The PDK used here is ASAP7 with modified .lib files: the timing, capacitance and power values were changed, while the .lef, .gds and wire RC files are unchanged. All results below are for the modified .lib, and differ from what the original PDK gives.

## config.mk

```make
export PLATFORM = asap7
export DESIGN_NAME = muu_mem_arbiter
export DESIGN_NICKNAME = d
export VERILOG_FILES = /design/src/rtl/muu_mem_arbiter.sv
export SDC_FILE = /design/constraint.sdc
export NUM_CORES = 1
export LEC_CHECK = 0
export ABC_AREA = 1
export BC_NLDM_LIB_FILES = /design/modified/asap7sc7p5t_AO_RVT_FF_nldm_211120.lib /design/modified/asap7sc7p5t_INVBUF_RVT_FF_nldm_220122.lib /design/modified/asap7sc7p5t_OA_RVT_FF_nldm_211120.lib /design/modified/asap7sc7p5t_SIMPLE_RVT_FF_nldm_211120.lib /design/modified/asap7sc7p5t_SEQ_RVT_FF_nldm_220123.lib
export BUFFER_PORTS_ARGS = -buffer_cell BUFx4_ASAP7_75t_R
export CAP_MARGIN = 20
export CORE_AREA = 1 1 60.3 60.5
export CORNER = BC
export CTS_BUF_LIST = BUFx8_ASAP7_75t_R
export CTS_CLUSTER_DIAMETER = 50
export CTS_CLUSTER_SIZE = 40
export DETAILED_ROUTE_END_ITERATION = 8
export DIE_AREA = 0 0 61.3 61.5
export MAX_ROUTING_LAYER = M5
export PLACE_DENSITY = 0.35
export SETUP_SLACK_MARGIN = 50.0
export SLEW_MARGIN = 20
export SYNTH_ARGS = -nofsm -noshare
export SYNTH_HDL_FRONTEND = slang
export SYNTH_SLANG_ARGS = --single-unit
```

## constraint.sdc

```tcl
# times in ps, capacitances in fF
create_clock -name clk -period 279 [get_ports clk]
set_clock_uncertainty 5 [all_clocks]
set_input_delay 55.8 -clock clk [delete_from_list [all_inputs] [get_ports clk]]
set_output_delay 55.8 -clock clk [all_outputs]
set_load 1 [all_outputs]
```

## src/rtl/muu_mem_arbiter.sv

```systemverilog
// muu_mem_arbiter: shares one memory-controller port (wrcmd / wr data / rdcmd) between two requesters
// Optional feature: define MUU_ARB_STATS_EN to add per-port 32-bit command/beat counters.
// Ports:
//   clk, rst               clock, synchronous active-low reset
//   s_wrcmd_*              per-port write commands {beats[39:32], addr[31:0]}, port i at [i*CMD_WIDTH +: CMD_WIDTH]
//   s_wr_*                 per-port write data beats
//   s_rdcmd_*              per-port read commands
//   m_wrcmd_*              registered write command slot toward the DRAM command FIFO
//   m_wr_*                 combinational write data path of the current burst owner
//   m_rdcmd_*              registered read command slot
//   wr_owner               currently / last granted write port
//   stat_*                 (MUU_ARB_STATS_EN only) per-port accepted bursts, beats and read commands
module muu_mem_arbiter #(
   parameter int MEMORY_WIDTH = 512,
   parameter int CMD_WIDTH    = 40
) (
   input  logic                      clk,
   input  logic                      rst,
   input  logic [2*CMD_WIDTH-1:0]    s_wrcmd_data,
   input  logic [1:0]                s_wrcmd_valid,
   output logic [1:0]                s_wrcmd_ready,
   input  logic [2*MEMORY_WIDTH-1:0] s_wr_data,
   input  logic [1:0]                s_wr_valid,
   output logic [1:0]                s_wr_ready,
   input  logic [2*CMD_WIDTH-1:0]    s_rdcmd_data,
   input  logic [1:0]                s_rdcmd_valid,
   output logic [1:0]                s_rdcmd_ready,
   output logic [CMD_WIDTH-1:0]      m_wrcmd_data,
   output logic                      m_wrcmd_valid,
   input  logic                      m_wrcmd_ready,
   output logic [MEMORY_WIDTH-1:0]   m_wr_data,
   output logic                      m_wr_valid,
   input  logic                      m_wr_ready,
   output logic [CMD_WIDTH-1:0]      m_rdcmd_data,
   output logic                      m_rdcmd_valid,
   input  logic                      m_rdcmd_ready,
   output logic                      wr_owner
`ifdef MUU_ARB_STATS_EN
   ,
   output logic [63:0]               stat_wr_bursts,
   output logic [63:0]               stat_wr_beats,
   output logic [63:0]               stat_rd_cmds
`endif
);
   typedef enum logic {WR_IDLE, WR_DATA} wr_state_e;

   wr_state_e              wr_state_q, wr_state_d;
   logic [7:0]             cnt_q, cnt_d;
   logic                   wr_owner_q, wr_owner_d;
   logic                   wr_prio_q, wr_prio_d;
   logic [CMD_WIDTH-1:0]   m_wrcmd_data_q, m_wrcmd_data_d;
   logic                   m_wrcmd_valid_q, m_wrcmd_valid_d;
   logic                   rd_prio_q, rd_prio_d;
   logic [CMD_WIDTH-1:0]   m_rdcmd_data_q, m_rdcmd_data_d;
   logic                   m_rdcmd_valid_q, m_rdcmd_valid_d;
   logic                   wr_win, wr_acc, rd_win, rd_acc;
   logic [CMD_WIDTH-1:0]   wr_cmd, rd_cmd;

   assign m_wrcmd_data  = m_wrcmd_data_q;
   assign m_wrcmd_valid = m_wrcmd_valid_q;
   assign m_rdcmd_data  = m_rdcmd_data_q;
   assign m_rdcmd_valid = m_rdcmd_valid_q;
   assign wr_owner      = wr_owner_q;
   assign m_wr_data     = wr_owner_q ? s_wr_data[MEMORY_WIDTH +: MEMORY_WIDTH] : s_wr_data[0 +: MEMORY_WIDTH];

   // Round robin: with both ports requesting, the priority pointer (the port that did not win last) wins.
   assign wr_win = (&s_wrcmd_valid) ? wr_prio_q : s_wrcmd_valid[1];
   assign rd_win = (&s_rdcmd_valid) ? rd_prio_q : s_rdcmd_valid[1];
   assign wr_cmd = wr_win ? s_wrcmd_data[CMD_WIDTH +: CMD_WIDTH] : s_wrcmd_data[0 +: CMD_WIDTH];
   assign rd_cmd = rd_win ? s_rdcmd_data[CMD_WIDTH +: CMD_WIDTH] : s_rdcmd_data[0 +: CMD_WIDTH];
   // Readies are gated by rst so nothing handshakes while reset is held.
   assign wr_acc = rst && wr_state_q == WR_IDLE && |s_wrcmd_valid && (!m_wrcmd_valid_q || m_wrcmd_ready);
   assign rd_acc = rst && |s_rdcmd_valid && (!m_rdcmd_valid_q || m_rdcmd_ready);

   always_comb begin
      wr_state_d      = wr_state_q;
      cnt_d           = cnt_q;
      wr_owner_d      = wr_owner_q;
      wr_prio_d       = wr_prio_q;
      m_wrcmd_data_d  = m_wrcmd_data_q;
      m_wrcmd_valid_d = m_wrcmd_valid_q && !m_wrcmd_ready;
      s_wrcmd_ready   = '0;
      s_wr_ready      = '0;
      m_wr_valid      = 1'b0;
      if (wr_acc) begin
         s_wrcmd_ready[wr_win] = 1'b1;
         m_wrcmd_data_d        = wr_cmd;
         m_wrcmd_valid_d       = 1'b1;
         cnt_d                 = wr_cmd[CMD_WIDTH-1 -: 8];
         wr_owner_d            = wr_win;
         wr_prio_d             = !wr_win;
         wr_state_d            = wr_cmd[CMD_WIDTH-1 -: 8] != 8'd0 ? WR_DATA : WR_IDLE;
      end
      if (rst && wr_state_q == WR_DATA) begin
         m_wr_valid              = s_wr_valid[wr_owner_q];
         s_wr_ready[wr_owner_q]  = m_wr_ready;
         if (m_wr_valid && m_wr_ready) begin
            cnt_d      = cnt_q - 8'd1;
            wr_state_d = cnt_q == 8'd1 ? WR_IDLE : WR_DATA;
         end
      end
   end

   always_comb begin
      rd_prio_d       = rd_prio_q;
      m_rdcmd_data_d  = m_rdcmd_data_q;
      m_rdcmd_valid_d = m_rdcmd_valid_q && !m_rdcmd_ready;
      s_rdcmd_ready   = '0;
      if (rd_acc) begin
         s_rdcmd_ready[rd_win] = 1'b1;
         m_rdcmd_data_d        = rd_cmd;
         m_rdcmd_valid_d       = 1'b1;
         rd_prio_d             = !rd_win;
      end
   end

   always_ff @(posedge clk) begin
      if (!rst) begin
         wr_state_q      <= WR_IDLE;
         cnt_q           <= '0;
         wr_owner_q      <= 1'b0;
         wr_prio_q       <= 1'b0;
         m_wrcmd_data_q  <= '0;
         m_wrcmd_valid_q <= 1'b0;
         rd_prio_q       <= 1'b0;
         m_rdcmd_data_q  <= '0;
         m_rdcmd_valid_q <= 1'b0;
      end else begin
         wr_state_q      <= wr_state_d;
         cnt_q           <= cnt_d;
         wr_owner_q      <= wr_owner_d;
         wr_prio_q       <= wr_prio_d;
         m_wrcmd_data_q  <= m_wrcmd_data_d;
         m_wrcmd_valid_q <= m_wrcmd_valid_d;
         rd_prio_q       <= rd_prio_d;
         m_rdcmd_data_q  <= m_rdcmd_data_d;
         m_rdcmd_valid_q <= m_rdcmd_valid_d;
      end
   end

`ifdef MUU_ARB_STATS_EN
   always_ff @(posedge clk) begin
      if (!rst) begin
         stat_wr_bursts <= '0;
         stat_wr_beats  <= '0;
         stat_rd_cmds   <= '0;
      end else begin
         for (int i = 0; i < 2; i++) begin
            if (s_wrcmd_valid[i] && s_wrcmd_ready[i]) stat_wr_bursts[i*32 +: 32] <= stat_wr_bursts[i*32 +: 32] + 32'd1;
            if (s_wr_valid[i] && s_wr_ready[i])       stat_wr_beats[i*32 +: 32]  <= stat_wr_beats[i*32 +: 32] + 32'd1;
            if (s_rdcmd_valid[i] && s_rdcmd_ready[i]) stat_rd_cmds[i*32 +: 32]   <= stat_rd_cmds[i*32 +: 32] + 32'd1;
         end
      end
   end
`endif
endmodule

```

## asap7_excerpts/config.mk

```make
# From asap7/config.mk (excerpt)
# A value set with ?= is a default, which the design's own settings replace.
export DONT_USE_CELLS          = *x1p*_ASAP7* *xp*_ASAP7*
export DONT_USE_CELLS          += SDF* ICG*
export PLACE_DENSITY ?= 0.60
export MIN_ROUTING_LAYER       ?= M2
export MIN_CLK_ROUTING_LAYER   ?= M4
export MAX_ROUTING_LAYER       ?= M7
```

## asap7_excerpts/tech.lef

```lef
# From asap7/lef/asap7_tech_1x_201209.lef (excerpt)
LAYER M1
  TYPE ROUTING ;
  DIRECTION VERTICAL ;
  PITCH 0.036 ;
  WIDTH 0.018 ;
END M1
LAYER M2
  TYPE ROUTING ;
  DIRECTION HORIZONTAL ;
  WIDTH 0.018 ;
  PITCH 0.045 0.036 ;
END M2
LAYER M3
  TYPE ROUTING ;
  DIRECTION VERTICAL ;
  PITCH 0.036 ;
  WIDTH 0.018 ;
END M3
LAYER M4
  TYPE ROUTING ;
  DIRECTION HORIZONTAL ;
  PITCH 0.048 ;
  WIDTH 0.024 ;
END M4
LAYER M5
  TYPE ROUTING ;
  DIRECTION VERTICAL ;
  PITCH 0.048 ;
  WIDTH 0.024 ;
END M5
LAYER M6
  TYPE ROUTING ;
  DIRECTION HORIZONTAL ;
  PITCH 0.064 ;
  WIDTH 0.032 ;
END M6
LAYER M7
  TYPE ROUTING ;
  DIRECTION VERTICAL ;
  PITCH 0.064 ;
  WIDTH 0.032 ;
  TYPE ROUTING ;
  DIRECTION VERTICAL ;
END M7
# From asap7/lef/asap7sc7p5t_28_R_1x_220121a.lef (excerpt)
SITE asap7sc7p5t
  CLASS CORE ;
  SIZE 0.054 BY 0.270 ;
END asap7sc7p5t
```

## asap7_excerpts/setRC.tcl

```tcl
# From asap7/setRC.tcl (excerpt)
# Resistance in kohm and capacitance in fF, per um of wire. Final timing uses extracted values instead.
set_layer_rc -layer M2 -resistance 4.62311E-02 -capacitance 1.84542E-01
set_layer_rc -layer M3 -resistance 3.63251E-02 -capacitance 1.53955E-01
set_layer_rc -layer M4 -resistance 2.03083E-02 -capacitance 1.89434E-01
set_layer_rc -layer M5 -resistance 1.93005E-02 -capacitance 1.71593E-01
set_layer_rc -layer M6 -resistance 1.18619E-02 -capacitance 1.76146E-01
set_layer_rc -layer M7 -resistance 1.25311E-02 -capacitance 1.47030E-01
set_wire_rc -signal -resistance 3.23151E-02 -capacitance 1.73323E-01
set_wire_rc -clock -resistance 5.13971E-02 -capacitance 1.44549E-01
```

## asap7_excerpts/modified/cells.lib

```liberty
/* modified .lib (not the original values) */
/* An excerpt, not the whole library; the values are the modified ones that the flow read. It holds,
   for a selection of cell families, the type with the most total area after synthesis of the first
   run. It also covers part of the worst setup path after layout of the first run. Delay tables are
   given for some arcs of that path, cut to the rows and columns near its slews and loads. Where
   several tables fit an arc's edges, the slowest sets its delay; tables that set no delay on this
   path are left out. Further tables are examples, with their first few index points only. Units and
   nominal conditions, the same in each file, are given once. Everything else is left out. */
/* /design/modified/asap7sc7p5t_AO_RVT_FF_nldm_211120.lib (modified) */
library (asap7sc7p5t_AO_RVT_FF_nldm_211120) {
  delay_model : table_lookup;
  capacitive_load_unit (1,ff);
  leakage_power_unit : "1pW";
  time_unit : "1ps";
  voltage_unit : "1V";
  nom_voltage : 0.77;
  lu_table_template (delay_template_7x7_x1) {
    variable_1 : input_net_transition;
    variable_2 : total_output_net_capacitance;
  }
  power_lut_template (power_template_7x7_x1) {
    variable_1 : input_transition_time;
    variable_2 : total_output_net_capacitance;
  }
  cell (AO21x1_ASAP7_75t_R) {
    area : 0.08748;
    leakage_power () {
      value : 127.123;
    }
    pin (Y) {
      direction : output;
      function : "(A1 * A2) + (B)";
      max_capacitance : 46.08;
      timing () {
        related_pin : "B";
        timing_sense : positive_unate;
        timing_type : combinational;
        when : "(!A1 * A2)";
        cell_fall (delay_template_7x7_x1) {
          index_1 ("5, 10, 20");
          index_2 ("1.44, 2.88, 5.76");
          values ( \
            "23.0063, 28.0881, 37.3584", \
            "24.5024, 29.5692, 38.8537", \
            "27.3302, 32.4276, 41.7165" \
          );
        }
      }
      internal_power () {
        related_pin : "B";
        when : "(!A1 * !A2)";
        rise_power (power_template_7x7_x1) {
          index_1 ("5, 10, 20");
          index_2 ("0.72, 1.44");
          values ( \
            "0.173143, 0.181288", \
            "0.164829, 0.171532", \
            "0.159961, 0.166037" \
          );
        }
      }
    }
    pin (A1) {
      direction : input;
      capacitance : 0.626208;
      rise_capacitance : 0.626208;
      fall_capacitance : 0.617713;
    }
    pin (A2) {
      direction : input;
      capacitance : 0.640515;
      rise_capacitance : 0.640515;
      fall_capacitance : 0.640341;
    }
    pin (B) {
      direction : input;
      capacitance : 0.640808;
      rise_capacitance : 0.633086;
      fall_capacitance : 0.640808;
    }
  }
}
/* /design/modified/asap7sc7p5t_INVBUF_RVT_FF_nldm_220122.lib (modified) */
library (asap7sc7p5t_INVBUF_RVT_FF_nldm_211120) {
  lu_table_template (delay_template_7x7_x1) {
    variable_1 : input_net_transition;
    variable_2 : total_output_net_capacitance;
  }
  cell (BUFx2_ASAP7_75t_R) {
    area : 0.0729;
    leakage_power () {
      value : 162.65;
    }
    pin (Y) {
      direction : output;
      function : "A";
      max_capacitance : 92.16;
    }
    pin (A) {
      direction : input;
      capacitance : 0.542419;
      rise_capacitance : 0.542419;
      fall_capacitance : 0.542104;
    }
  }
  cell (BUFx4_ASAP7_75t_R) {
    area : 0.10206;
    pin (Y) {
      direction : output;
      function : "A";
      max_capacitance : 184.32;
      timing () {
        related_pin : "A";
        timing_sense : positive_unate;
        timing_type : combinational;
        cell_fall (delay_template_7x7_x1) {
          index_1 ("20, 40");
          index_2 ("2.88, 5.76");
          values ( \
            "40.1885, 44.5511", \
            "50.6263, 55.0796" \
          );
        }
      }
    }
    pin (A) {
      direction : input;
      capacitance : 0.547048;
      rise_capacitance : 0.547048;
      fall_capacitance : 0.5466;
    }
  }
  cell (BUFx6f_ASAP7_75t_R) {
    area : 0.1458;
    pin (Y) {
      direction : output;
      function : "A";
      max_capacitance : 184.32;
      timing () {
        related_pin : "A";
        timing_sense : positive_unate;
        timing_type : combinational;
        cell_fall (delay_template_7x7_x1) {
          index_1 ("40, 80, 160");
          index_2 ("11.52, 23.04");
          values ( \
            "42.7157, 51.0384", \
            "53.7319, 62.3458", \
            "69.0621, 78.0415" \
          );
        }
      }
    }
    pin (A) {
      direction : input;
      capacitance : 1.25317;
      rise_capacitance : 1.25317;
      fall_capacitance : 1.24984;
    }
  }
  cell (INVx1_ASAP7_75t_R) {
    area : 0.04374;
    leakage_power () {
      value : 46.9673;
    }
    pin (Y) {
      direction : output;
      function : "!A";
      max_capacitance : 46.08;
      timing () {
        related_pin : "A";
        timing_sense : negative_unate;
        timing_type : combinational;
        cell_rise (delay_template_7x7_x1) {
          index_1 ("5, 10, 20");
          index_2 ("0.72, 1.44, 2.88");
          values ( \
            "6.22915, 8.5977, 13.2357", \
            "8.00181, 10.6146, 15.2317", \
            "10.5105, 13.9811, 19.4499" \
          );
        }
      }
    }
    pin (A) {
      direction : input;
      capacitance : 0.526461;
      rise_capacitance : 0.526432;
      fall_capacitance : 0.526461;
    }
  }
}
/* /design/modified/asap7sc7p5t_OA_RVT_FF_nldm_211120.lib (modified) */
library (asap7sc7p5t_OA_RVT_FF_nldm_211120) {
  lu_table_template (delay_template_7x7_x1) {
    variable_1 : input_net_transition;
    variable_2 : total_output_net_capacitance;
  }
  cell (OA21x2_ASAP7_75t_R) {
    area : 0.10206;
    leakage_power () {
      value : 124.313;
    }
    pin (Y) {
      direction : output;
      function : "(A1 * B) + (A2 * B)";
      max_capacitance : 92.16;
      timing () {
        related_pin : "A1";
        timing_sense : positive_unate;
        timing_type : combinational;
        cell_rise (delay_template_7x7_x1) {
          index_1 ("5, 10, 20");
          index_2 ("1.44, 2.88");
          values ( \
            "21.6187, 25.1166", \
            "23.6388, 27.1375", \
            "27.5118, 30.9745" \
          );
        }
      }
    }
    pin (A1) {
      direction : input;
      capacitance : 0.531787;
      rise_capacitance : 0.524703;
      fall_capacitance : 0.531787;
    }
    pin (A2) {
      direction : input;
      capacitance : 0.557701;
      rise_capacitance : 0.557701;
      fall_capacitance : 0.557642;
    }
    pin (B) {
      direction : input;
      capacitance : 0.547236;
      rise_capacitance : 0.547236;
      fall_capacitance : 0.541157;
    }
  }
}
/* /design/modified/asap7sc7p5t_SIMPLE_RVT_FF_nldm_211120.lib (modified) */
library (asap7sc7p5t_SIMPLE_RVT_FF_nldm_250407) {
  lu_table_template (delay_template_7x7) {
    variable_1 : input_net_transition;
    variable_2 : total_output_net_capacitance;
  }
  power_lut_template (power_template_7x7) {
    variable_1 : input_transition_time;
    variable_2 : total_output_net_capacitance;
  }
  cell (AND2x2_ASAP7_75t_R) {
    area : 0.08748;
    cell_leakage_power : 113.323;
    leakage_power () {
      value : 113.323;
    }
    pin (Y) {
      direction : output;
      function : "(A * B)";
      max_capacitance : 92.16;
      timing () {
        related_pin : "A";
        timing_sense : positive_unate;
        timing_type : combinational;
        cell_fall (delay_template_7x7) {
          index_1 ("40, 80");
          index_2 ("1.44, 2.88");
          values ( \
            "38.124, 41.7067", \
            "49.4608, 53.3424" \
          );
        }
      }
      internal_power () {
        related_pin : "B";
        rise_power (power_template_7x7) {
          index_1 ("5, 10");
          index_2 ("1.44, 2.88, 5.76");
          values ( \
            "0.935508, 0.966748, 0.996817", \
            "0.921362, 0.948669, 0.98178" \
          );
        }
      }
    }
    pin (A) {
      direction : input;
      capacitance : 0.407179;
      rise_capacitance : 0.407179;
      fall_capacitance : 0.39905;
    }
    pin (B) {
      direction : input;
      capacitance : 0.415448;
      rise_capacitance : 0.41482;
      fall_capacitance : 0.415448;
    }
  }
  cell (NAND2x1_ASAP7_75t_R) {
    area : 0.08748;
    cell_leakage_power : 138.743;
    leakage_power () {
      value : 138.743;
    }
    pin (Y) {
      direction : output;
      function : "(!A) + (!B)";
      max_capacitance : 46.08;
      timing () {
        related_pin : "A";
        timing_sense : negative_unate;
        timing_type : combinational;
        cell_rise (delay_template_7x7) {
          index_1 ("5, 10, 20");
          index_2 ("0.72, 1.44");
          values ( \
            "9.61613, 12.0989", \
            "11.6485, 14.1462", \
            "15.2449, 18.2167" \
          );
        }
      }
    }
    pin (A) {
      direction : input;
      capacitance : 0.722917;
      rise_capacitance : 0.722917;
      fall_capacitance : 0.700358;
    }
    pin (B) {
      direction : input;
      capacitance : 0.723969;
      rise_capacitance : 0.72289;
      fall_capacitance : 0.723969;
    }
  }
  cell (NOR2x1_ASAP7_75t_R) {
    area : 0.08748;
    cell_leakage_power : 57.3411;
    leakage_power () {
      value : 57.3411;
    }
    pin (Y) {
      direction : output;
      function : "(!A * !B)";
      max_capacitance : 46.08;
      timing () {
        related_pin : "A";
        timing_sense : negative_unate;
        timing_type : combinational;
        cell_rise (delay_template_7x7) {
          index_1 ("5, 10, 20");
          index_2 ("0.72, 1.44");
          values ( \
            "7.41358, 9.47765", \
            "8.74522, 10.8752", \
            "10.4608, 13.0003" \
          );
        }
      }
    }
    pin (A) {
      direction : input;
      capacitance : 0.729925;
      rise_capacitance : 0.705343;
      fall_capacitance : 0.729925;
    }
    pin (B) {
      direction : input;
      capacitance : 0.739807;
      rise_capacitance : 0.739807;
      fall_capacitance : 0.738494;
    }
  }
  cell (XOR2x2_ASAP7_75t_R) {
    area : 0.16038;
    cell_leakage_power : 298.091;
    leakage_power () {
      value : 298.091;
    }
    pin (Y) {
      direction : output;
      function : "(A * !B) + (!A * B)";
      max_capacitance : 92.16;
      timing () {
        related_pin : "A";
        timing_sense : non_unate;
        timing_type : combinational;
        cell_rise (delay_template_7x7) {
          index_1 ("5, 10, 20");
          index_2 ("1.44, 2.88");
          values ( \
            "23.7056, 26.3587", \
            "25.2114, 27.8687", \
            "27.8302, 30.4898" \
          );
        }
      }
    }
    pin (A) {
      direction : input;
      capacitance : 0.896243;
      rise_capacitance : 0.826847;
      fall_capacitance : 0.896243;
    }
    pin (B) {
      direction : input;
      capacitance : 0.973566;
      rise_capacitance : 0.973566;
      fall_capacitance : 0.96768;
    }
  }
}
/* /design/modified/asap7sc7p5t_SEQ_RVT_FF_nldm_220123.lib (modified) */
library (asap7sc7p5t_SEQ_RVT_FF_nldm_220123) {
  lu_table_template (delay_template_7x7) {
    variable_1 : input_net_transition;
    variable_2 : total_output_net_capacitance;
  }
  power_lut_template (passive_power_template_7x1) {
    variable_1 : input_transition_time;
  }
  cell (DFFHQNx1_ASAP7_75t_R) {
    area : 0.2916;
    leakage_power () {
      value : 144.67;
    }
    pin (QN) {
      direction : output;
      function : "IQN";
      max_capacitance : 46.08;
    }
    pin (CLK) {
      direction : input;
      capacitance : 0.417608;
      rise_capacitance : 0.413959;
      fall_capacitance : 0.417608;
      internal_power () {
        when : "(!D * !QN)";
        fall_power (passive_power_template_7x1) {
          index_1 ("5, 10");
          values ( \
            "1.1314, 1.12227" \
          );
        }
      }
    }
    pin (D) {
      direction : input;
      capacitance : 0.49708;
      rise_capacitance : 0.49708;
      fall_capacitance : 0.495405;
    }
    ff (IQN,IQNN) {
      clocked_on : "CLK";
      next_state : "!D";
    }
  }
  cell (DFFHQNx3_ASAP7_75t_R) {
    area : 0.32076;
    pin (QN) {
      direction : output;
      function : "IQN";
      max_capacitance : 92.16;
      timing () {
        related_pin : "CLK";
        timing_sense : non_unate;
        timing_type : rising_edge;
        cell_fall (delay_template_7x7) {
          index_1 ("20, 40");
          index_2 ("5.76, 11.52, 23.04");
          values ( \
            "59.4156, 67.8511, 80.5604", \
            "63.3918, 71.8288, 84.5494" \
          );
        }
      }
    }
    pin (CLK) {
      direction : input;
      capacitance : 0.417739;
      rise_capacitance : 0.41441;
      fall_capacitance : 0.417739;
    }
    pin (D) {
      direction : input;
      capacitance : 0.497313;
      rise_capacitance : 0.497313;
      fall_capacitance : 0.495613;
    }
    ff (IQN,IQNN) {
      clocked_on : "CLK";
      next_state : "!D";
    }
  }
}
```

Results with the modified .lib:
# Word level (Yosys, flattened, before mapping)
# Cells that the tools add are included.
totals:
  register_bits: 94
  output_inout_bits: 602
  word_cells: 71
op_classes:
  n_reduce_logical: 25
  magnitude_cmp: 6
  bitwise_logic: 2
  n_eq_ne: 1
  addsub: 1
  n_mux: 27
op_table:
  columns: ["operator", "count"]
  rows:
  - ["$mux W512", 1]
  - ["$mux W40", 2]
  - ["$mux W8", 3]
  - ["$mux W1", 15]
  - ["$logic_and A1 B1 Y1", 12]
  - ["$eq A8 B1 Y1 const B", 1]
  - ["$reduce_bool A8 Y1", 1]
  - ["$sub A8 B1 Y8 const B", 1]
  - ["$logic_not A1 Y1", 6]
  - ["$lt A1 B2 Y1 const B", 3]
  - ["$mux W2", 3]
  - ["$reduce_and A2 Y1", 2]
  - ["$reduce_or A2 Y1", 2]
  - ["$demux W1 S1", 3]
  - ["$ge A1 B1 Y1 const B", 3]
  - ["$and A2 B2 Y2", 1]
  - ["$logic_or A1 B1 Y1", 2]
  - ["$not A1 Y1", 1]

# Logic depth before layout (Yosys ltp)
# Gate-level depths: netlist of the first run.
depth:
  ltp_word: 8
  ltp_mapped: 10
  ltp_nobuf: 10

# Worst setup path after synthesis of the first run
# No wires, ideal clock.
synth_timing:
  kind: "register to output"
  from: "register wr_owner_q (netlist: wr_owner)"
  to: "output port m_wr_data[243]"
  n_path_buf: 3
  path_stages_with_launch: 6
  setup_slack_ps: 8.7
  t_arrival_ps: 209.5
  t_required_ps: 218.2
  path_cell_list: "DFFHQNx1 BUFx3 BUFx2 BUFx2 AND2x2 AO21x1"
synth_via:
  elab_chain_len: 1
synth_lines:
  columns: ["element", "line_no", "text"]
  rows:
  - ["start: declaration", "49", "logic wr_owner_q, wr_owner_d;"]
  - ["start signal: assignment", "131", "wr_owner_q <= wr_owner_d;"]
  - ["$mux W512", "64", "assign m_wr_data = wr_owner_q ? s_wr_data[MEMORY_WIDTH +: MEMORY_WIDTH] : s_wr_data[0 +: MEMORY_WIDTH];"]
  - ["end: declaration", "31", "output logic [MEMORY_WIDTH-1:0] m_wr_data,"]
# Every way passes these cells.

# Worst setup path in the final report of the first run
layout_timing:
  from: "register wr_owner_q (netlist: wr_owner)"
  to: "output port m_wr_data[17]"
# Same word-level chain as after synthesis.

# The excerpt's cells in the synthesized netlist of the first run
synth_cell_usage:
  columns: ["cell_type", "count", "total_area_um2"]
  rows:
  - ["AND2x2", 596, 52.138]
  - ["AO21x1", 595, 52.051]
  - ["DFFHQNx1", 94, 27.410]
  - ["NOR2x1", 170, 14.872]
  - ["BUFx2", 97, 7.071]
  - ["INVx1", 99, 4.330]
  - ["OA21x2", 42, 4.287]
  - ["NAND2x1", 15, 1.312]
  - ["XOR2x2", 3, 0.481]
  - ["BUFx6f", 2, 0.292]
  - ["types not in the excerpt (13)", 132, 14.536]
  - ["total", 1845, 178.780]

# Slew, load and delay along the final worst setup path of the first run
# Loads are pin plus wire capacitance. Wire resistance can move a delay away from a plain table lookup.
layout_launch:
  kind: "register to output"
  launch_clk_at_ps: 89.3
layout_arcs:
  columns: ["cell_type", "pins", "edge_in_out", "wire_delay_in_ps", "input_transition_ps", "load_fF", "arc_delay_ps"]
  rows:
  - ["DFFHQNx3", "CLK to QN", "rise to fall", 0.0, 30.4, 15.52, 72.4]
  - ["BUFx6f", "A to Y", "fall to fall", 1.9, 49.2, 20.42, 48.4]
  - ["BUFx6f", "A to Y", "fall to fall", 7.7, 47.1, 17.60, 45.0]
  - ["AND2x2", "A to Y", "fall to fall", 10.3, 47.9, 2.05, 41.8]
  - ["AO21x1", "B to Y", "fall to fall", 0.5, 15.5, 2.99, 31.2]
  - ["BUFx4", "A to Y", "fall to fall", 0.8, 25.5, 1.47, 40.9]
layout_path_end:
  t_arrival_ps: 390.5
  t_required_ps: 218.2
  setup_slack_ps: -172.3

Results with the modified .lib:
==> metrics list, run 1 <==
- The run finished, with violations left.
- Violations in the final reports: negative setup slack
- Worst Tran Pin Value: 185.9 ps
- Critical Path Max Stage Delay: 72 ps
- Cell area reported after detailed placement: 380.7 um^2
- Max-cap violations in this run came to 0.
- Count of standard-cell rows: between 200 and 250
- Global routing used between 10% and 20% of the available tracks across all layers.
* Remaining global-route overflow: 0
* Dominant delay contributor by cell family on the critical path: buffers and inverters
- Mapped Avg Cell Area: 0.09690 um^2
- Buffering stage count on the worst path with inverters included: 3
- Share of post-route cells with drive strength above 1: 72.72%
* PnR Total Power: 4337 uW
- Worst-path clk slew: ~32 ps
- For this run, the number of Yosys warnings is 1.
- Power spread over the standard cell area amounts to 10830 nW/um^2.
- TritonCTS built the clock tree.
* Worst-Skew Late Latency: 89 ps
* Worst Setup Start Kind: register
* Synthesis-stage register bit count: 94
- The count of nets left with antenna violations once routing finished came out at 0.
* Input/output buffers: 1796
* Cells after synthesis: 1845
- Chip height: 61.50 um
- In this run the number of H-tree levels came out at 3.
* Largest net degree at the start of global routing: 59
* Worst reg-to-reg setup slack: -73 ps
* Post-layout instance area: 400.4 um^2
- The die covers 3770 um^2.
- Final nets: 4838
* Data arrival at the endpoint of the critical path: 390 ps
* Sink count of the clock tree: 94
- Buffers from clock root to sink, at most: 2
* Die W: 61.30 um
- At the end of routability-driven placement, the weighted congestion stood at 0.8592.
- Critical path data required time: 218 ps
- Setup repair after global routing could not meet its margin everywhere.
- Total nets after synthesis: 3040
- TritonCTS buffer count: 9
- Max Slew Vio Count: 0
- Once the floorplan was initialized, standard cells occupied under 10% of the core.
* CP dominant cell by count: BUFx6f
* Type of the tightest min-delay check: in2reg
* Vias: 28440
- Layout overhead on the synthesized area: 123.9%
- VDD IR max: 2.651 mV
- The analysis attributes to cell leakage a power of 0.4809 uW.
- Among all stages on the critical path, the largest delay is contributed by DFFHQNx3.
* DP HPWL: 28.94 mm
- The final number of hold-violating endpoints came to 0.
* Endpoints failing setup: 529
* Worst slew margin relative to its limit: 41.90%
* PnR worst setup slack: -172.3 ps
- The number of global-route vias before repair came to around 26000.
* Via-to-Cell Ratio: 6.600
- The worst path in the final design needs a cycle of 451.3 ps, including I/O delays and setup.
- Post-route fraction of the period consumed by the critical path: 161.7%
* Max Freq: 2.216 GHz
- The share of the Yosys chip area taken by registers is 15.33%.
- Mean routed wirelength per cell: roughly 7.2 um
* Pre-Repair DR Iteration Count: 4
- The cell area that synthesis handed to floorplanning was about 180 um^2.
* Number of top-level design ports: 1797
- After floorplanning, the core was sized to cover 3519 um^2.
- Of all nets on the critical path, the largest fanout is 27.
* Post-route DRC: 0
- Setup TNS after final layout: -76395 ps
- Wires add up to 31.17 mm.
* Setup crit end kind: output pin
- Clock tree synthesis selected as its root buffer the cell BUFx8.
- After synthesis, the netlist uses 23 different library cells.
- Number of DRC markers after the initial detailed-route iteration: 357
- Wire length of the first global-routing pass: 36.07 mm
* Number of diodes added for antenna fixing: 0
* Ordered list of cells on the worst path: BUFx6f, BUFx6f, AND2x2, AO21x1, BUFx4
- Worst setup path category: reg2out
kinds of logic after synthesis:
group	share of synthesized area (%)
AOI/OAI and AO/OA	35.69
xor gates and xnor gates	0.3588
buffers and inverters	9.297
DFF	15.33
and+or+nand+nor	39.32
cells in the final DEF, fill, tap and decap left out, types with 15 or more instances in the layout:
cell and n:
BUFx4 1720, OA21x2 42, BUFx3 29, NOR2x1 168, AND2x2 562, AO21x2 43, AND2x4 34, BUFx4f 57
INVx1 99, BUFx12f 43, AOI21x1 51, NAND2x1 15, BUFx6f 72, DFFHQNx1 93, AO21x1 552
stage by stage:
stage | instances | hold WS (ps) | util, % | setup WS, ps
floorplan | 1845 | 41.22 | - | 33.09
global placement | 4245 | 43.90 | 10.82 | -121.5
detailed placement | 4245 | 43.48 | 10.82 | -120.9
CTS | 4303 | 0.007161 | 11.27 | -183.6
global route | 4310 | 6.984 | 11.38 | -202.1
finish | 4310 | 14.60 | 11.38 | -172.3
power breakdown:
part           total, uW  internal [uW]  switching (uW)
clock network        383            170             213
logic               3060           2010            1040
registers            895            868            27.2
layout make-up:
| cell class | count | area (um^2) |
|---|---|---|
| clock inverter | 7 | 1.268 |
| timing repair inverter | 3 | 0.6707 |
| multi-input combinational | 1499 | 137.6 |
| clock buffer | 9 | 1.575 |
| timing repair buffer | 1935 | 207.7 |
| sequential | 94 | 27.44 |
| inverter | 101 | 4.841 |
| tap | 662 | 19.30 |
| fill | 14070 | 3118 |
synth_stat cells, drive strengths merged:
library cell	instances	area (um^2)
AND2	596	52.14
AO21	595	52.05
NOR2	175	15.60
BUF	151	12.17
INV	101	4.447
DFFHQN	94	27.41
AOI21	51	5.949
OA21	42	4.287
NAND2	18	1.750
OAI21	10	1.166
NOR3	3	0.4811
XOR2	3	0.4811
AND3	2	0.1750
AOI211	2	0.3499
NAND3	1	0.1604
XNOR2	1	0.1604
routing by layer:
metal	up-vias	wire [um]	global-route usage (%)
M2	14710	10870	18.08
M1	9590	-	-
M3	2998	10300	13.52
M5	0	3897	6.742
M4	1149	6096	9.596
M6	0	0	-
M7	-	0	-
worst reg2reg max path: stages (launching register included):
cell and delay [ps]:
DFFHQNx3 72, BUFx6f 40, BUFx12f 26, BUFx6f 57, NOR2x2 9, AOI21x1 14, BUFx3 29, NAND2x1 15
INVx1 24, AO21x1 32, OAI21x1 13
path summary, 6_finish.rpt:
kind                                        startpoint                      endpoint  cells past startpoint
worst max-delay path             wr_owner$_SDFFE_PN0P_                 m_wr_data[17]                      5
worst min-delay path                  s_wrcmd_data[46]  m_wrcmd_data[6]$_SDFFE_PN0P_                      3
worst max register to register   wr_owner$_SDFFE_PN0P_           cnt_q[3]$_SDFF_PN0_                     10
worst min register to register  wr_prio_q$_SDFFE_PN0P_        wr_prio_q$_SDFFE_PN0P_                      1
flip-flops by register name, summed over array words and instances, names as in the netlist:
| signal | cells |
|---|---|
| m_rdcmd_data | 40 |
| m_wrcmd_data | 40 |
| cnt_q | 8 |
| m_rdcmd_valid | 1 |
| m_wrcmd_valid | 1 |
| rd_prio_q | 1 |
| wr_owner | 1 |
| wr_prio_q | 1 |
| wr_state_q | 1 |
what timing repair did:
action	4_1_cts	5_1_grt
hold endpoints to repair	9	0
cloned	20	6
resized for setup	238	78
pin swaps	30	25
endpoints found under the setup margin	684	688
hold buffers	13	0
setup buffers	9	1
No activity file was read; power rests on OpenSTA's default activity.
==> inputs of run 2 (changes only) <==
==> constraint.sdc (replaced) <==
# times in ps, capacitances in fF
create_clock -name clk -period 279 [get_ports clk]
set_clock_uncertainty 5 [all_clocks]
set_input_delay 13.95 -clock clk [delete_from_list [all_inputs] [get_ports clk]]
set_output_delay 13.95 -clock clk [all_outputs]
set_load 1 [all_outputs]
Results with the modified .lib:
==> run 2 against run 1 <==
  * The flow still finishes with violations (negative setup slack)
  * Sequential power about the same
  * Global-route usage increased by 0.088 points
  * Core utilization increased by 0.70 points
  * Largest cell class unchanged
  * Worst setup slack improved by 33 ps
  * Sequential share of layout area decreased by 0.40 points
  * Combinational power increased by 7.8%
  * Via count increased by 7.4%
  * Clock power increased by 9.4%
  * Largest power group unchanged
  * Total power increased by 6.5%
  * Register-to-register slack improved by 20 ps
  * Maximum frequency increased by 7.9%
  * Critical endpoint is now m_wr_data[363]
==> metrics list, run 2 (synthesis results as in run 1) <==
- The maximum number of pins on one net before global-route repair came to 46 (-22%).
- The count of clock tree sinks is 94 (unchanged).
- Max Slew Vio Count: 0 (unchanged)
* Layout overhead on the synthesized area: 137.7%
- Die W: 61.30 um (unchanged)
* End-of-flow core utilization: 12.08% (+0.70 points)
- The worst-skew pair later-pin latency was 88 ps (-2 ps).
- Number of diodes added for antenna fixing: 0 (unchanged)
- H-tree depth: 3 (unchanged)
* Number of DRC markers after the initial detailed-route iteration: 402 (+13%)
- The worst path arrival time came to 399 ps (+9 ps).
- The effective utilization at floorplan is 5.081% (unchanged).
- The number of violations of the max-capacitance limit is 0 (unchanged).
- Vias in the first global route: 27800 (+7.3%)
- The library cell used most frequently in the layout, excluding fill and tap cells, is BUFx4.
- Fin crit period: 418.1 ps (-33.14 ps)
- Max Freq: 2.392 GHz (+7.9%)
* Floorplan die area: 3770 um^2 (unchanged)
- Worst Setup Start Kind: register
- Antenna violation net count after detailed routing: 0 (unchanged)
- The normalized max-slew margin was 46.73% (+4.8 points).
- Worst Path Max Fanout: 8 (-70%)
- Final nets: 5111 (+5.6%)
* Critical path data required time: 260 ps (+42 ps)
* Smallest hold slack: 6.365 ps (-8.235 ps)
* PnR Total Power: 4617 uW (+6.5%)
* WL final: 31.47 mm (+0.96%)
- Outcome: finished, violations left
* Pwr/cell area: 10870 nW/um^2 (+0.30%)
* CTS tree: built
- Worst setup path category: reg2out
- The M2 wire length was 10.48 mm (-3.6%).
- Routability-driven placement congestion ratio: 0.9331 (+8.6%)
- The checks that failed: negative setup slack.
* Setup crit end kind: output pin
- Buffer type at the clock tree root: BUFx8
- Post-route fraction of the period consumed by the critical path: 149.9% (-12 points)
* Commonest non-fill, non-tap cells in the layout: BUFx4 (1687), AO21x1 (531), AND2x2 (513)
- Number of top-level design ports: 1797 (unchanged)
- Number of hold-slack violations in the final timing report: 0 (unchanged)
* Type of the tightest min-delay check: in2reg
- The final routed wire length divided by cell count came to 6.866 um (-5.1%).
- M4 Wirelength: 5.701 mm (-6.5%)
- Share of post-route cells with drive strength above 1: 75.18% (+2.5 points)
- The count of vias placed by the detailed router came to 30540 (+7.4%).
- Placeable Area: 3519 um^2 (unchanged)
- VDD IR max: 2.828 mV (+6.7%)
- The number of port buffers is 1796 (unchanged).
* Filler cell count: 14070 (+0.043%)
* Chip height: 61.50 um (unchanged)
* Worst-path clk slew: 28 ps (-4 ps)
- The wire length of the first global-routing pass came to 36.66 mm (+1.6%).
- Aggregate global-route resource usage: 12.35% (+0.088 points)
- The count of endpoints failing setup in the final report came to 533 (+0.76%).
- The number of remaining DRC errors is 0 (unchanged).
- RSZ-0062 raised after global routing: true
- The final HPWL from detailed placement came to 29.19 mm (+0.87%).
- Worst Tran Pin Value: 170.5 ps (-15.47 ps)
- The number of rows created at floorplan is 220 (unchanged).
- Leakage power: 0.5193 uW (+8.0%)
- Pre-Repair DR Iteration Count: 5 (+1)
* Via-to-Cell Ratio: 6.664 (+0.98%)
- The maximum root-to-sink buffer count is 2 (unchanged).
- PnR worst setup slack: -139.1 ps (+33.14 ps)
* Length of routed M3 wiring: 11.82 mm (+15%)
* TritonCTS buffer count: 9 (unchanged)
- The total overflow reported by the global router is 0 (unchanged).
run 2: worst paths after layout:
path	startpoint	endpoint	slack, ps	cells past startpoint
worst max-delay path	wr_owner$_SDFFE_PN0P_	m_wr_data[363]	-139	6
worst min-delay path	rst	cnt_q[3]$_SDFF_PN0_	6	6
worst max register to register	wr_owner$_SDFFE_PN0P_	cnt_q[1]$_SDFF_PN0_	-53	9
worst min register to register	wr_prio_q$_SDFFE_PN0P_	wr_prio_q$_SDFFE_PN0P_	46	1
run 2: what timing repair did:
item | CTS | global route
setup buffers | 8 | 13
pin swaps | 20 | 50
gates resized for setup | 166 | 279
hold buffers | 274 | 2
gates cloned | 15 | 11
endpoints found under the setup margin | 599 | 606
endpoints found under the hold margin | 86 | 2
run 2: per-stage QoR:
stage	area (um^2)	cells	setup TNS (ps)	setup slack [ps]
final	424.9	4583	-57499	-139.1
after global routing	424.9	4583	-69507	-156.0
after CTS	412.4	4557	-59856	-136.3
after detailed placement	380.2	4244	-11265	-81.24
after global placement	380.2	4244	-10416	-80.26
after floorplan	178.8	1845	0	50.58
run 2: area by class of cell:
class                      instances  area [um^2]  share of cell area (%)
clock buffer                       9        1.575                  0.3705
timing repair buffer            2211        229.5                   54.00
clock inverter                     7        1.881                  0.4426
sequential                        94        27.44                   6.457
multi-input combinational       1499        140.8                   33.12
inverter                         101        4.520                   1.064
tap                              662        19.30                   4.543
run 2: report_power, final:
part	internal, uW	switching [uW]	total (uW)
combinational	2130	1170	3300
clock	190	228	419
sequential	868	26.5	895
total	3190	1430	4620
run 2: worst max-delay path: stages (launching register included):
cell	delay, ps
DFFHQNx3	67
BUFx12f	35
BUFx12f	48
BUFx12f	36
AND2x4	23
AO21x2	35
BUFx6f	32
run 2: metal layers:
metal | global-route usage [%] | vias to the layer above | share of wire (%)
M1 | - | 10140 | -
M2 | 17.44 | 16010 | 33
M3 | 15.61 | 3154 | 38
M4 | 8.925 | 1242 | 18
M5 | 5.728 | 0 | 11
M6 | - | 0 | 0
M7 | - | - | 0
==> inputs of run 3 (changes only) <==
--- a/config.mk
+++ b/config.mk
@@ -18,7 +18,7 @@
 export DIE_AREA = 0 0 61.3 61.5
 export MAX_ROUTING_LAYER = M5
 export PLACE_DENSITY = 0.35
-export SETUP_SLACK_MARGIN = 50.0
+export SETUP_SLACK_MARGIN = 5.0
 export SLEW_MARGIN = 20
 export SYNTH_ARGS = -nofsm -noshare
 export SYNTH_HDL_FRONTEND = slang
Results with the modified .lib:
==> run 3 against run 2 <==
  * The run still ends with negative setup slack unresolved
  * Clock-buffer cell count did not move
  * Non-clock buffer count rose by 58
  * Sequential share of layout area fell by 0.13 points
  * Core utilization rose by 0.24 points
  * Critical path type unchanged
  * Largest cell class unchanged
==> metrics list, run 3 (synthesis results as in run 1) <==
- The worst hold path begins at s_rdcmd_data[71].
* Filler cell count: 14160 (+0.61%)
* Setup crit end kind: output pin
- Effective utilization at floorplan: 5.081% (unchanged)
- M4 Wirelength: 5.864 mm (+2.9%)
- The die span in y was 61.50 um (unchanged).
* Sequential cell area: 27.44 um^2 (unchanged)
- From synthesis to final layout, the design area changed by 142.4%.
- Worst setup path category: reg2out
- Leaving out fill and tap cells, the most frequent cell in the layout is BUFx4.
- The final routed wire length divided by cell count was 6.914 um (+0.69%).
* Critical path data required time: 260 ps (about the same)
- The accumulated negative setup slack was -59651 ps (-2151 ps).
- Pre-Repair DR Iteration Count: 5 (unchanged)
* Number of hold-slack violations in the final timing report: 0 (unchanged)
- The number of pins exceeding their max-slew limit in the final report is 0 (unchanged).
- Worst reg2reg path endpoint: cnt_q[1]$_SDFF_PN0_
- The number of remaining DRC errors was 0 (unchanged).
- The cell depth of the worst flop-to-flop path was 10 (+1).
- VDD IR max: 2.828 mV (about the same)
* Number of cells on the worst hold path: 5 (-1)
- Highest-delay cell along the critical path: DFFHQNx3
- The placer's final routability congestion estimate is 0.9331 (unchanged).
- For hold timing, the worst endpoint is m_rdcmd_data[31]$_SDFFE_PN0P_.
- The maximum number of pins on one net before global-route repair is 46 (unchanged).
- TritonCTS buffer count: 9 (unchanged)
- The number of violations of the max-capacitance limit is 0 (unchanged).
- The clock-pin slew reported for the worst setup and hold paths after clock tree synthesis was 28 ps (about the same).
- Length of routed M3 wiring: 12.24 mm (+3.6%)
- Vias in the first global route: 27860 (+0.21%)
* Aggregate global-route resource usage: 12.38% (+0.028 points)
- Fin crit period: 422.8 ps (+4.703 ps)
* Number of DRC markers after the initial detailed-route iteration: 383 (-4.7%)
- The flow ran to the end, but the final reports show violations.
* H-tree depth: 3 (unchanged)
* Worst slew margin relative to its limit: 47.30% (+0.57 points)
* Detailed-routing wirelength on M2: 10.67 mm (+1.8%)
- Input/output buffers: 1796 (unchanged)
* Ordered list of cells on the worst path: BUFx12f, BUFx6f, BUFx12f, BUFx3, BUFx12f, AND2x2, AO21x1, BUFx4
- Count of standard-cell rows: 220 (unchanged)
* Placeable Area: 3519 um^2 (unchanged)
- The leakage power total was 0.5392 uW (+3.8%).
* Combined area of the multi-input logic cells: 139.5 um^2 (-0.86%)
- CTS tree: built
* PnR worst setup slack: -143.8 ps (-4.703 ps)
* Antenna violation net count after detailed routing: 0 (unchanged)
* Final nets: 5170 (+1.2%)
- Floorplan die area: 3770 um^2 (unchanged)
- Buffers from clock root to sink, at most: 2 (unchanged)
- The sum of routed wire length over all layers was 32.09 mm (+2.0%).
* Worst Tran Pin Value: 168.6 ps (-1.815 ps)
- Worst setup path startpoint: wr_owner$_SDFFE_PN0P_
- Die W: 61.30 um (unchanged)
- RSZ-0062 raised after global routing: true
- Buffering stage count on the worst path with inverters included: 6 (+2)
* Worst reg-to-reg setup slack: -63 ps (-10 ps)
- Worst-Skew Late Latency: 88 ps (about the same)
- The worst hold slack came to 6.210 ps (-0.1553 ps).
- The worst register-to-register path begins at wr_owner$_SDFFE_PN0P_.
* Dominant delay contributor by cell family on the critical path: buffers and inverters
- The checks that failed: negative setup slack.
- The stage delay of the slowest cell on the critical path is 61 ps (-6 ps).
- The final HPWL from detailed placement is 29.19 mm (unchanged).
* Via-to-Cell Ratio: 6.664 (about the same)
- Type of the tightest min-delay check: in2reg
* Share of post-route cells with drive strength above 1: 75.38% (+0.19 points)
- Sink count of the clock tree: 94 (unchanged)
* Worst Setup Start Kind: register
- Number of diodes added for antenna fixing: 0 (unchanged)
- Remaining global-route overflow: 0 (unchanged)
- Post-route fraction of the period consumed by the critical path: 151.5% (+1.7 points)
- Wire length of the first global-routing pass: 36.73 mm (+0.19%)
- The number of placed I/O pins was 1797 (unchanged).
- Max Freq: 2.365 GHz (-1.1%)
- The count of vias placed by the detailed router was 30930 (+1.3%).
* CP dominant cell by count: BUFx12f
- End-of-flow core utilization: 12.32% (+0.24 points)
- Pwr/cell area: 10880 nW/um^2 (+0.17%)
- Buffer type at the clock tree root: BUFx8
- The library cells used most frequently in the layout, excluding fill and tap cells, are BUFx4 (1704), AO21x1 (538), AND2x2 (532).
- Worst Path Max Fanout: 7 (-1)
- Data arrival at the endpoint of the critical path: 404 ps (+5 ps)
* Endpoints failing setup: 529 (-0.75%)
## run 3: report_power, final
part,total [uW],internal (uW),switching [uW]
Combinational,3410,2190,1210
Sequential,894,868,25.7
Clock,419,190,228
## run 3: worst register-to-register path, delay by kind of cell (launching register included)
kind | cells | stage delay [ps]
buffers and inverters | 5 | 162
flip-flops | 1 | 61
AND/OR/NAND/NOR | 2 | 35
AO/OA/AOI/OAI | 3 | 65
## run 3: routing by layer
metal / vias to the layer above / part of all wire (%) / track usage [%]
M6: 0 / 0 / -
M5: 0 / 10 / 5.534
M1: 10250 / - / -
M7: - / 0 / -
M3: 3215 / 38 / 15.83
M2: 16240 / 33 / 17.39
M4: 1220 / 18 / 9.004
## run 3: timing repair
item	4_1_cts	5_1_grt
endpoints found under the hold margin	86	1
cloned	20	32
setup buffers	10	44
pin swaps	34	43
hold buffers	279	1
endpoints found under the setup margin	529	534
resized for setup	239	257
## run 3: worst max path at each step
stage,endpoint,slack [ps],cells past startpoint
global placement,m_wr_data[119],-80,6
floorplan,m_wr_data[243],51,5
detailed placement,m_wr_data[119],-81,6
global route,m_wr_data[177],-157,7
finish,m_wr_data[94],-144,8
CTS,m_wr_data[363],-135,6
## run 3: layout make-up
cell class	count	share of cell area [%]
Clock buffer	9	0.3633
Clock inverter	7	0.4339
Inverter	101	1.060
Multi-Input combinational cell	1499	32.19
Sequential cell	94	6.331
Tap cell	662	4.454
Timing Repair Buffer	2269	55.14
Timing Repair inverter	1	0.02018
## run 3: metrics by stage
stage / area, um^2 / power (uW) / setup slack [ps] / std cells
detailed placement: 380.2 / 3926 / -81.24 / 4244
global placement: 380.2 / 3943 / -80.26 / 4244
CTS: 415.6 / 4566 / -135.3 / 4568
finish: 433.4 / 4718 / -143.8 / 4642
floorplan: 178.8 / 2221 / 50.58 / 1845
global route: 433.4 / 4861 / -157.0 / 4642
